File: src/rtl/display_pkg.sv
// Shared constants, types and helpers for the count display driver.
package display_pkg;

  localparam int unsigned BIN_W = 8;
  localparam int unsigned NIB_W = 4;
  localparam int unsigned SEG_W = 7;
  localparam int unsigned AN_W  = 4;
  localparam int unsigned DIG_W = 2;
  localparam int unsigned SR_W  = 20;
  localparam int unsigned CNT_W = 3;

  // Digit slot indices in scan order
  localparam logic [DIG_W-1:0] DIG_ONES     = 2'd0;
  localparam logic [DIG_W-1:0] DIG_TENS     = 2'd1;
  localparam logic [DIG_W-1:0] DIG_HUNDREDS = 2'd2;
  localparam logic [DIG_W-1:0] DIG_DIR      = 2'd3;

  // Active-low cathodes {g,f,e,d,c,b,a}
  localparam logic [SEG_W-1:0] SEG_DIGIT [0:9] = '{
    7'b1000000, 7'b1111001, 7'b0100100, 7'b0110000, 7'b0011001,
    7'b0010010, 7'b0000010, 7'b1111000, 7'b0000000, 7'b0010000
  };
  localparam logic [SEG_W-1:0] SEG_U     = 7'b1000001;
  localparam logic [SEG_W-1:0] SEG_D     = 7'b0100001;
  localparam logic [SEG_W-1:0] SEG_BLANK = 7'b1111111;

  typedef enum logic [1:0] {
    IDLE,
    SHIFT,
    DONE
  } conv_state_e;

  // Non-decimal nibbles render as blank
  function automatic logic [SEG_W-1:0] seg_decode(input logic [NIB_W-1:0] nib);
    logic [SEG_W-1:0] s;
    s = SEG_BLANK;
    if (nib <= 4'd9) s = SEG_DIGIT[nib];
    return s;
  endfunction

  // Double-dabble correction applied before each shift
  function automatic logic [NIB_W-1:0] nib_adj(input logic [NIB_W-1:0] nib);
    return (nib >= 4'd5) ? nib + 4'd3 : nib;
  endfunction

endpackage

File: src/rtl/bin2bcd_seq.sv
// Sequential double-dabble: 8-bit binary to three BCD digits, reconverting
// whenever the input differs from the last converted value.
module bin2bcd_seq
  import display_pkg::*;
(
  input  logic             clk,
  input  logic             reset_n,
  input  logic [BIN_W-1:0] bin,
  output logic [NIB_W-1:0] hundreds,
  output logic [NIB_W-1:0] tens,
  output logic [NIB_W-1:0] ones,
  output logic             bcd_valid
);

  conv_state_e      state_q, state_d;
  logic [SR_W-1:0]  sr_q, sr_d;
  logic [SR_W-1:0]  adj_c;
  logic [BIN_W-1:0] cap_q, cap_d;
  logic [BIN_W-1:0] last_q, last_d;
  logic [CNT_W-1:0] cnt_q, cnt_d;
  logic             force_q, force_d;
  logic [NIB_W-1:0] hun_q, hun_d;
  logic [NIB_W-1:0] ten_q, ten_d;
  logic [NIB_W-1:0] one_q, one_d;
  logic             valid_q, valid_d;

  assign adj_c = {nib_adj(sr_q[19:16]), nib_adj(sr_q[15:12]),
                  nib_adj(sr_q[11:8]), sr_q[7:0]};

  // Conversion FSM next-state; digit outputs only move in DONE so the
  // display never sees a partially converted value.
  always_comb begin
    state_d = state_q;
    sr_d    = sr_q;
    cap_d   = cap_q;
    last_d  = last_q;
    cnt_d   = cnt_q;
    force_d = force_q;
    hun_d   = hun_q;
    ten_d   = ten_q;
    one_d   = one_q;
    valid_d = valid_q;
    case (state_q)
      IDLE: begin
        if (force_q || (bin != last_q)) begin
          sr_d    = SR_W'(bin);
          cap_d   = bin;
          cnt_d   = '0;
          state_d = SHIFT;
        end
      end
      SHIFT: begin
        sr_d  = {adj_c[SR_W-2:0], 1'b0};
        cnt_d = cnt_q + CNT_W'(1);
        if (cnt_q == CNT_W'(7)) state_d = DONE;
      end
      DONE: begin
        hun_d   = sr_q[19:16];
        ten_d   = sr_q[15:12];
        one_d   = sr_q[11:8];
        last_d  = cap_q;
        force_d = 1'b0;
        valid_d = 1'b1;
        state_d = IDLE;
      end
      default: state_d = IDLE;
    endcase
  end

  always_ff @(posedge clk or negedge reset_n) begin
    if (!reset_n) begin
      state_q <= IDLE;
      sr_q    <= '0;
      cap_q   <= '0;
      last_q  <= '0;
      cnt_q   <= '0;
      force_q <= 1'b1;
      hun_q   <= '0;
      ten_q   <= '0;
      one_q   <= '0;
      valid_q <= 1'b0;
    end else begin
      state_q <= state_d;
      sr_q    <= sr_d;
      cap_q   <= cap_d;
      last_q  <= last_d;
      cnt_q   <= cnt_d;
      force_q <= force_d;
      hun_q   <= hun_d;
      ten_q   <= ten_d;
      one_q   <= one_d;
      valid_q <= valid_d;
    end
  end

  assign hundreds  = hun_q;
  assign tens      = ten_q;
  assign ones      = one_q;
  assign bcd_valid = valid_q;

endmodule

File: src/rtl/count_display_driver.sv
// 4-digit multiplexed seven-segment driver for the 8-bit counter value.
// Define LEADING_ZERO_BLANK_EN to blank leading zeros on hundreds/tens.
module count_display_driver
  import display_pkg::*;
#(
  parameter int unsigned SCAN_DIV = 5000
) (
  input  logic             clk,
  input  logic             reset_n,
  input  logic [BIN_W-1:0] count,
  input  logic             up,
  output logic [SEG_W-1:0] seg,
  output logic [AN_W-1:0]  an,
  output logic             bcd_valid
);

  localparam int unsigned PRE_W = (SCAN_DIV > 2) ? $clog2(SCAN_DIV) : 1;

  logic [NIB_W-1:0] hundreds, tens, ones;
  logic [PRE_W-1:0] pre_q, pre_d;
  logic [DIG_W-1:0] digit_q, digit_d;
  logic [SEG_W-1:0] seg_q, seg_d;
  logic [AN_W-1:0]  an_q, an_d;
  logic             blank_hun_c, blank_ten_c;

  bin2bcd_seq u_bin2bcd (
    .clk      (clk),
    .reset_n  (reset_n),
    .bin      (count),
    .hundreds (hundreds),
    .tens     (tens),
    .ones     (ones),
    .bcd_valid(bcd_valid)
  );

`ifdef LEADING_ZERO_BLANK_EN
  assign blank_hun_c = (hundreds == '0);
  assign blank_ten_c = blank_hun_c && (tens == '0);
`else
  assign blank_hun_c = 1'b0;
  assign blank_ten_c = 1'b0;
`endif

  // Prescaler/slot advance plus anode and segment selection for the
  // current slot; both register on the same edge so they never disagree.
  always_comb begin
    pre_d   = pre_q + PRE_W'(1);
    digit_d = digit_q;
    if (pre_q == PRE_W'(SCAN_DIV - 1)) begin
      pre_d   = '0;
      digit_d = digit_q + DIG_W'(1);
    end
    an_d  = 4'b1111;
    seg_d = SEG_BLANK;
    case (digit_q)
      DIG_ONES: begin
        an_d  = 4'b1110;
        seg_d = seg_decode(ones);
      end
      DIG_TENS: begin
        an_d  = 4'b1101;
        seg_d = blank_ten_c ? SEG_BLANK : seg_decode(tens);
      end
      DIG_HUNDREDS: begin
        an_d  = 4'b1011;
        seg_d = blank_hun_c ? SEG_BLANK : seg_decode(hundreds);
      end
      DIG_DIR: begin
        an_d  = 4'b0111;
        seg_d = up ? SEG_U : SEG_D;
      end
      default: ;
    endcase
  end

  always_ff @(posedge clk or negedge reset_n) begin
    if (!reset_n) begin
      pre_q   <= '0;
      digit_q <= DIG_ONES;
      an_q    <= 4'b1111;
      seg_q   <= SEG_BLANK;
    end else begin
      pre_q   <= pre_d;
      digit_q <= digit_d;
      an_q    <= an_d;
      seg_q   <= seg_d;
    end
  end

  assign seg = seg_q;
  assign an  = an_q;

endmodule

File: config.mk
export PLATFORM = ihp-sg13g2
export DESIGN_NAME = count_display_driver
export DESIGN_NICKNAME = d
export VERILOG_FILES = /design/src/rtl/display_pkg.sv /design/src/rtl/bin2bcd_seq.sv /design/src/rtl/count_display_driver.sv
export SDC_FILE = /design/constraint.sdc
export NUM_CORES = 1
export LEC_CHECK = 0
export ABC_CLOCK_PERIOD_IN_PS = 1110
export BUFFER_PORTS_ARGS = -buffer_cell sg13g2_buf_2
export CAP_MARGIN = 20
export CORE_UTILIZATION = 45
export DETAILED_ROUTE_END_ITERATION = 10
export PLACE_DENSITY = 0.75
export SYNTH_ARGS = -nofsm -noshare
export SYNTH_HDL_FRONTEND = slang
export SYNTH_SLANG_ARGS = --single-unit
File: constraint.sdc
create_clock -name clk -period 1.11 [get_ports clk]
set_input_delay 0.111 -clock clk [delete_from_list [all_inputs] [get_ports clk]]
set_output_delay 0.111 -clock clk [all_outputs]
set_load 0.05 [all_outputs]
Yosys cells after proc, flatten, opt, wreduce, memory -nomap -nowiden
Memories as Yosys holds them, arrays and structs flattened. Cells that the tools add are included.

$add $sub $neg: 6. Reduce and logical (&&, ||, !) cells: 7. Mux-type cells: 23. Equality and inequality tests: 10. Magnitude comparators: 9. Bitwise logic cells: 3.

Operators by type and width (number): $mux W7 (10); $pmux W20 S2 (1); $pmux W7 S4 (1); $mux W20 (1); $pmux W4 S4 (1); $ge A5 B5 Y1 const B (3); $not A4 Y5 (3); $add A13 B1 Y13 const B (1); $eq A13 B13 Y1 const B (1); $mux W13 (1); $ge A4 B3 Y1 const B (3); $le A4 B4 Y1 const B (3); $add A4 B2 Y4 const B (2); $mux W4 (2); $ne A8 B8 Y1 (1); $eq A2 B2 Y1 const B (3); $mux W3 (2); $pmux W3 S2 (1); $reduce_and A2 Y1 (3); $eq A2 B1 Y1 const B (2); $logic_not A2 Y1 (2); $mux W2 (2); $ne A2 B1 Y1 const B (2); $pmux W2 S2 (1); 6 further kinds (6).

Memories: 3. Output and inout bits: 12. ROM bits: 336. Input bits: 11. Word-level logic and storage cells: 75. Bits in registers: 81.

Memories: (name not given) (words 16, width 7, rd ports 1, clocked after Yosys merged registers in 0, write ports 0, line display_pkg.sv:37) `if (nib <= 4'd9) s = SEG_DIGIT[nib];`; (name not given) (words 16, width 7, rd ports 1, clocked after Yosys merged registers in 0, write ports 0, line display_pkg.sv:37); (name not given) (words 16, width 7, rd ports 1, clocked after Yosys merged registers in 0, write ports 0, line display_pkg.sv:37).

Logic depth before layout (Yosys ltp)
Gate-level depths: netlist (run 1).

Depth in word-level cells: 6. Depth in mapped cells: 7. Mapped depth without buffers: 5.

By module
A second synthesis (run 1) with hierarchy kept.

Cells, all modules: 386. Area, all modules: 7215.5 µm².

By module, submodules not included: bin2bcd_seq (cells an instance 234, sequential area each 2694.4 µm², area each 4660.9 µm², times used 1); count_display_driver (cells an instance 152, sequential area each 1273.7 µm², area each 2554.6 µm², times used 1).

Worst setup path after synthesis (run 1)
OpenSTA, ideal clock, no wires.

Path kind: register to register. Start point: reg u_bin2bcd.last_q[2]. End point: reg u_bin2bcd.sr_q[15]. Setup slack: -0.032 ns. Period minus slack after synthesis: 1.142 ns. Stages on the path, launching flop included: 8. Buffers on the path: 2. Required time: 0.993 ns. Data arrival time: 1.025 ns. Library setup time: 0.117 ns. Cells stage by stage: dfrbpq_1 -> xnor2_1 -> nand3_1 -> nor4_2 -> a21o_1 -> buf_4 -> buf_8 -> a21o_1.

Longest elaborated chain between the ends: 4.

RTL lines: start, declared (line bin2bcd_seq.sv:19) `logic [BIN_W-1:0] last_q, last_d;`; start signal, assigned (line bin2bcd_seq.sv:86) `last_q <= last_d;`; $ne A8 B8 Y1 (line bin2bcd_seq.sv:45) `if (force_q || (bin != last_q)) begin`; $logic_or A1 B1 Y1 (line bin2bcd_seq.sv:45); $ne A2 B1 Y1 (no source line); $reduce_and A2 Y1 (no source line); end signal, assigned (line bin2bcd_seq.sv:84) `sr_q <= sr_d;`; end, declared (line bin2bcd_seq.sv:16) `logic [SR_W-1:0] sr_q, sr_d;`.

No other way between the ends. A chain may end at the register's enable or synchronous reset.

Worst setup path after layout (run 1)
Start point: reg u_bin2bcd.last_q[3]. End point: reg u_bin2bcd.cap_q[1].

Longest elaborated chain between the ends: 3.

RTL lines: $ne A8 B8 Y1 (line bin2bcd_seq.sv:45); $logic_or A1 B1 Y1 (line bin2bcd_seq.sv:45); $reduce_and A2 Y1 (no source line); end signal, assigned (line bin2bcd_seq.sv:85) `cap_q <= cap_d;`; end, declared (line bin2bcd_seq.sv:18) `logic [BIN_W-1:0] cap_q, cap_d;`.

No other way between the ends.

==> results of run 1 <==
stage by stage:
| stage | instances | setup slack (ns) | total power [mW] |
|---|---|---|---|
| 2_1_floorplan | 394 | -0.01786 | 7.633 |
| 3_3_place_gp | 449 | -0.01455 | 8.223 |
| 3_5_place_dp | 449 | -0.1332 | 8.333 |
| 4_1_cts | 484 | -0.05861 | 10.31 |
| 5_1_grt | 489 | -0.1683 | 10.80 |
| 6_report | 489 | -0.05001 | 10.26 |
layout by cell type (no fill, tap or decap), types with 2 or more instances in the layout:
cell            n
nor2_1         28
mux2_1         28
or2_1           6
a21o_1         14
nor4_1          4
nand2b_1       13
and2_1          7
nor4_2          3
a22oi_1         7
dfrbpq_2        6
a21oi_1        20
xnor2_1        19
dlygate4sd3_1   2
nand3b_1       13
nand2_1        17
a221oi_1        4
xor2_1          8
buf_1          37
o21ai_1        21
dfrbpq_1       75
nor3_1         10
nor2b_1        10
buf_4           4
buf_8          25
nand3_1        25
nand4_1         6
inv_1          42
buf_2          30
routing by layer:
layer | vias up | GRT usage, % | wire (um)
Metal1 | 1599 | - | -
Metal2 | 1378 | 16.33 | 6120
Metal3 | 76 | 9.146 | 4745
Metal4 | 2 | 0.03473 | 371
Metal5 | - | 0 | 1
final timing paths:
path	to	startpoint
hold / removal	pre_q[1]$_DFF_PN0_	reset_n
max in group asynchronous	pre_q[11]$_DFF_PN0_	reset_n
min in group clk	u_bin2bcd.cap_q[6]$_DFFE_PN0P_	count[6]
hold reg to reg	pre_q[2]$_DFF_PN0_	pre_q[2]$_DFF_PN0_
setup / recovery	u_bin2bcd.cap_q[1]$_DFFE_PN0P_	u_bin2bcd.last_q[3]$_DFFE_PN0P_
setup reg to reg	u_bin2bcd.cap_q[1]$_DFFE_PN0P_	u_bin2bcd.last_q[3]$_DFFE_PN0P_
layout make-up:
class                           count  area (um^2)  share of cell area [%]
Sequential cell                    81         3979                   47.40
Multi-Input combinational cell    268         2967                   35.34
Timing Repair Buffer               81        829.2                   9.877
Clock buffer                       17        391.9                   4.668
Inverter                           27        147.0                   1.751
Clock inverter                     15        81.65                  0.9726
logic make-up (layout without fill, tap and decap cells):
| kind of cell | count (synthesis) | after routing | synth area share, % |
|---|---|---|---|
| AO/OA/AOI/OAI | 67 | 67 | 9.657 |
| multiplexers | 28 | 28 | 7.044 |
| flip-flops | 81 | 81 | 55.02 |
| buffers and inverters | 45 | 140 | 4.201 |
| XOR/XNOR | 27 | 27 | 5.434 |
| AND/OR/NAND/NOR | 146 | 146 | 18.64 |
flip-flops by register name, indices dropped and copies added (netlist names):
| signal | flops |
|---|---|
| u_bin2bcd.state_q | 2 |
| u_bin2bcd.force_q | 1 |
| u_bin2bcd.tens | 4 |
| u_bin2bcd.hundreds | 4 |
| u_bin2bcd.ones | 4 |
| an | 4 |
| u_bin2bcd.bcd_valid | 1 |
| digit_q | 2 |
| u_bin2bcd.cnt_q | 3 |
| seg | 7 |
| pre_q | 13 |
| u_bin2bcd.cap_q | 8 |
| u_bin2bcd.last_q | 8 |
| u_bin2bcd.sr_q | 20 |
report_power, final:
group          switching, mW  internal, mW
clock network          0.787          1.13
logic                   1.23          1.29
registers              0.563          5.26
timing repair:
action / CTS / global route
resized for setup: 10 / 9
cloned: 0 / 0
hold endpoints to repair: 3 / 0
setup buffers: 1 / 5
hold buffers: 2 / 0
setup endpoints to repair: 32 / 40
pin swaps: 4 / 6
worst max-delay path: stages (launching register included):
cell and delay, ns:
dfrbpq_2 0.19, xnor2_1 0.09, nand4_1 0.18, nor4_2 0.17, nand2b_2 0.15, buf_8 0.09
mux2_1 0.16
==> metrics.csv, run 1 <==
metric,value,unit
Max IR drop VDD,0.01646,V
post-synthesis cell area,7212,um^2
final hold slack,0.05794,ns
post-layout minimum cycle time,1.160,ns
DIE AREA,26110,um^2
Seq cells post-synth,81,
first-pass GRT wire length,18940,um
Vias,3055,
Worst-Skew Late Latency,0.33,ns
largest net degree at the start of global routing,17,
TNS Setup,-0.9621,ns
Lkg Pwr,517.0,nW
vias in the first global route,3131,
pins over their slew limit,0,
RSZ-0062 raised after global routing,true,
DP HPWL,8205,um
CTS tree,built,
Slew headroom,91.06,%
Setup CP Type,register to register,
synthesized area per cell,18.31,um^2
# fillers,831,
Worst EP required,1.32,ns
Rows,33,
fin area,8395,um^2
most frequent cell after synthesis,dfrbpq_1,
register area share after synthesis,55.02,%
initial DRC count,194,
Reg2Reg Setup Slack,-0.05,ns
Tap Cells,0,
Finished Core Util,53.31,%
GP Congestion,0.4988,
Post-Syn Instances,394,
gr ovfl total,0,
Max Root-Sink Buffers,2,
Tcrit/Tclk final,104.5,%
# diodes,0,
CTS sink cnt,81,
Antenna Nets Post-Route,0,
antenna violations before repair,0,
Clock Skews,0.002849,ns
CP endpoint kind,register,
final hold vios,0,
Max Freq,862.1,MHz
count of different cell masters after synthesis,28,
pwr/cell area,1222,nW/um^2
max-fanout violation count,1,
critical path peak fanout,8,
dominant cell type by area after synthesis,dfrbpq_1,
"Arr. time, crit path",1.37,ns
Via density,6.247,
drt total wl,11240,um
# Max-Cap Violations,0,
violated checks,"max-fanout violations, negative setup slack",
count of final setup violators,31,
P&R area growth vs syn,16.40,%
CTS buffer count,17,
GRT Util Overall,6.167,%
status,"finished, violations left",
Hold Path Class,input port to async pin,
die extent in y,161.6,um
I/O Pins,23,
Synth top area share,55.02,%
reg2reg path depth,6,
core area,15750,um^2
die width,161.6,um
top post-synthesis cells by count,"dfrbpq_1, mux2_1, nor2_1",
WL/cell,22.98,um
crit start category,register,
Pre-antenna DRT Iters,4,
"Net Count, Synth",405,
PortBufs,22,
Synth area leaders,"dfrbpq_1, mux2_1, xnor2_1",
H-tree depth,4,
Initial Util,45.80,%
Final #Nets,487,
final worst slack,-0.05001,ns
Clock Tree Root,buf_4,
Post-route DRC,0,
Placed Area,7769,um^2
ratio of cells with drive above 1 in the final layout,14.52,%
clock-pin transition on the worst setup and hold timing paths,0.04,ns
Synth Flop Type,dfrbpq_1,
Slew @ Worst Pin,0.2242,ns
Synth Warn #,1,
(Power assumes the default switching activity.)
==> run 2: changes to the inputs <==
--- a/config.mk
+++ b/config.mk
@@ -14,3 +14,4 @@
 export SYNTH_ARGS = -nofsm -noshare
 export SYNTH_HDL_FRONTEND = slang
 export SYNTH_SLANG_ARGS = --single-unit
+export TNS_END_PERCENT = 1
==> metrics.csv, run 2 (synthesis results as in run 1) <==
metric,value,unit
Internal Power,7.643,mW
Max Root-Sink Buffers,2,
fin area,8314,um^2
Vias,3104,
max-fanout violation count,1,
Clock Skews,0.003952,ns
gr ovfl total,0,
"commonest non-fill, non-tap cell in the layout",dfrbpq_1,
H-tree depth,4,
sequential share of power,56.8,%
Via density,6.361,
Sw Ratio,25.22,%
# fillers,861,
CP endpoint kind,register,
clock-pin transition on the worst setup and hold timing paths,0.04,ns
Max IR drop VDD,0.01404,V
Clock Tree Root,buf_4,
# Max-Cap Violations,0,
Final #Nets,486,
CTS buffer count,17,
Largest register FFs,20,
pwr/cell area,1229,nW/um^2
Net Sw Power,2.577,mW
Clk pwr share,18.8,%
critical path peak fanout,6,
Initial Util,45.80,%
RSZ-0062 raised after global routing,true,
Antenna Nets Post-Route,0,
reg2reg path depth,6,
CTS tree,built,
crit start category,register,
Rows,33,
drt total wl,11150,um
Slew headroom,90.12,%
GP Congestion,0.5233,
vias in the first global route,3012,
WL/cell,22.85,um
Comb power frac,24.5,%
multi-input logic area,2947,um^2
status,"finished, violations left",
final worst slack,-0.1156,ns
Reg2Reg Setup Slack,-0.12,ns
Worst-Skew Late Latency,0.34,ns
DIE AREA,26110,um^2
I/O Pins,23,
core area,15750,um^2
die width,161.6,um
Setup CP Type,register to register,
P&R area growth vs syn,15.27,%
Lkg Pwr,514.2,nW
Reg with most FFs,u_bin2bcd.sr_q,
violated checks,"max-fanout violations, negative setup slack",
ratio of cells with drive above 1 in the final layout,13.32,%
register area,3975,um^2
largest net degree at the start of global routing,17,
Tap Cells,0,
initial DRC count,218,
Max Freq,815.9,MHz
TNS Setup,-2.861,ns
R2R Path End,u_bin2bcd.sr_q[10]$_DFFE_PN0P_,
most frequent cells in the layout,"dfrbpq_1, inv_1, buf_1, buf_2",
PortBufs,22,
Pre-antenna DRT Iters,4,
Hold Path Class,input port to async pin,
post-layout minimum cycle time,1.226,ns
CTS sink cnt,81,
Post-route DRC,0,
Tot Pwr,10.22,mW
antenna violations before repair,0,
pins over their slew limit,0,
Tcrit/Tclk final,110.4,%
# diodes,0,
first-pass GRT wire length,18320,um
reg2reg start,u_bin2bcd.last_q[3]$_DFFE_PN0P_,
GRT Util Overall,6.053,%
count of final setup violators,32,
"Arr. time, crit path",1.45,ns
final hold vios,0,
DP HPWL,8045,um
die extent in y,161.6,um
largest registers,"u_bin2bcd.sr_q (20), pre_q (13)",
Placed Area,7751,um^2
Slew @ Worst Pin,0.2477,ns
Worst EP required,1.33,ns
[run 2: cell count changes in the layout (fill, tap and decap cells not counted), moves of 2 or more]
cell      before  now
dfrbpq_2       6    4
buf_2         30   33
buf_8         25   22
dfrbpq_1      75   77
[run 2: power by group through the flow]
stage / registers, mW / logic (mW) / clock network [mW]
after floorplan: 5.64 / 1.95 / 0
after global placement: 5.80 / 2.40 / 0
after detailed placement: 5.83 / 2.47 / 0
after CTS: 5.80 / 2.49 / 1.96
after global routing: 5.91 / 2.77 / 2.08
final: 5.80 / 2.50 / 1.92
[run 2: cell type report]
class	count	share of cell area, %
clock buffer	17	4.714
clock inverter	15	0.9821
inverter	27	1.768
multi-input combinational	268	35.44
sequential	81	47.82
timing repair buffer	80	9.275
[run 2: worst max path at each step]
stage	from	to
5_1_grt	u_bin2bcd.last_q[3]$_DFFE_PN0P_	u_bin2bcd.sr_q[1]$_DFFE_PN0P_
2_1_floorplan	u_bin2bcd.last_q[2]$_DFFE_PN0P_	u_bin2bcd.sr_q[15]$_DFFE_PN0P_
3_5_place_dp	u_bin2bcd.last_q[3]$_DFFE_PN0P_	u_bin2bcd.sr_q[4]$_DFFE_PN0P_
4_1_cts	u_bin2bcd.last_q[5]$_DFFE_PN0P_	u_bin2bcd.sr_q[10]$_DFFE_PN0P_
3_3_place_gp	count[3]	u_bin2bcd.sr_q[10]$_DFFE_PN0P_
6_report	u_bin2bcd.last_q[3]$_DFFE_PN0P_	u_bin2bcd.sr_q[10]$_DFFE_PN0P_
[run 2: worst max-delay path, stage by stage, from the launching register on]
cell and delay, ns:
dfrbpq_2 0.19, xnor2_1 0.09, nand4_1 0.15, nor4_2 0.25
a21o_1 0.19, buf_2 0.12, a21o_1 0.12
[run 2: timing repair]
item                       CTS  global route
setup buffers                0             1
gates resized for setup      2            10
hold endpoints to repair     2             0
pin swaps                    0             8
hold buffers                 2             0
setup endpoints to repair   31            40
[run 2: per-layer routing]
metal | global-route usage [%] | share of wire, % | wire, um | up-vias
Metal1 | - | - | - | 1596
Metal2 | 16.59 | 55 | 6168 | 1415
Metal3 | 8.571 | 41 | 4571 | 88
Metal4 | 0 | 3.5 | 393 | 5
Metal5 | 0 | 0.15 | 17 | -
[run 2: per-stage QoR]
stage | cells | setup slack, ns | utilization, % | hold slack, ns
after detailed placement | 453 | -0.05923 | 49.22 | 0.2911
after CTS | 487 | -0.06611 | 52.46 | 0.04246
final | 488 | -0.1156 | 52.79 | 0.03924
after global placement | 453 | -0.01326 | 49.22 | 0.2825
after global routing | 488 | -0.1968 | 52.79 | 0.04291
after floorplan | 394 | -0.03214 | - | 0.2080
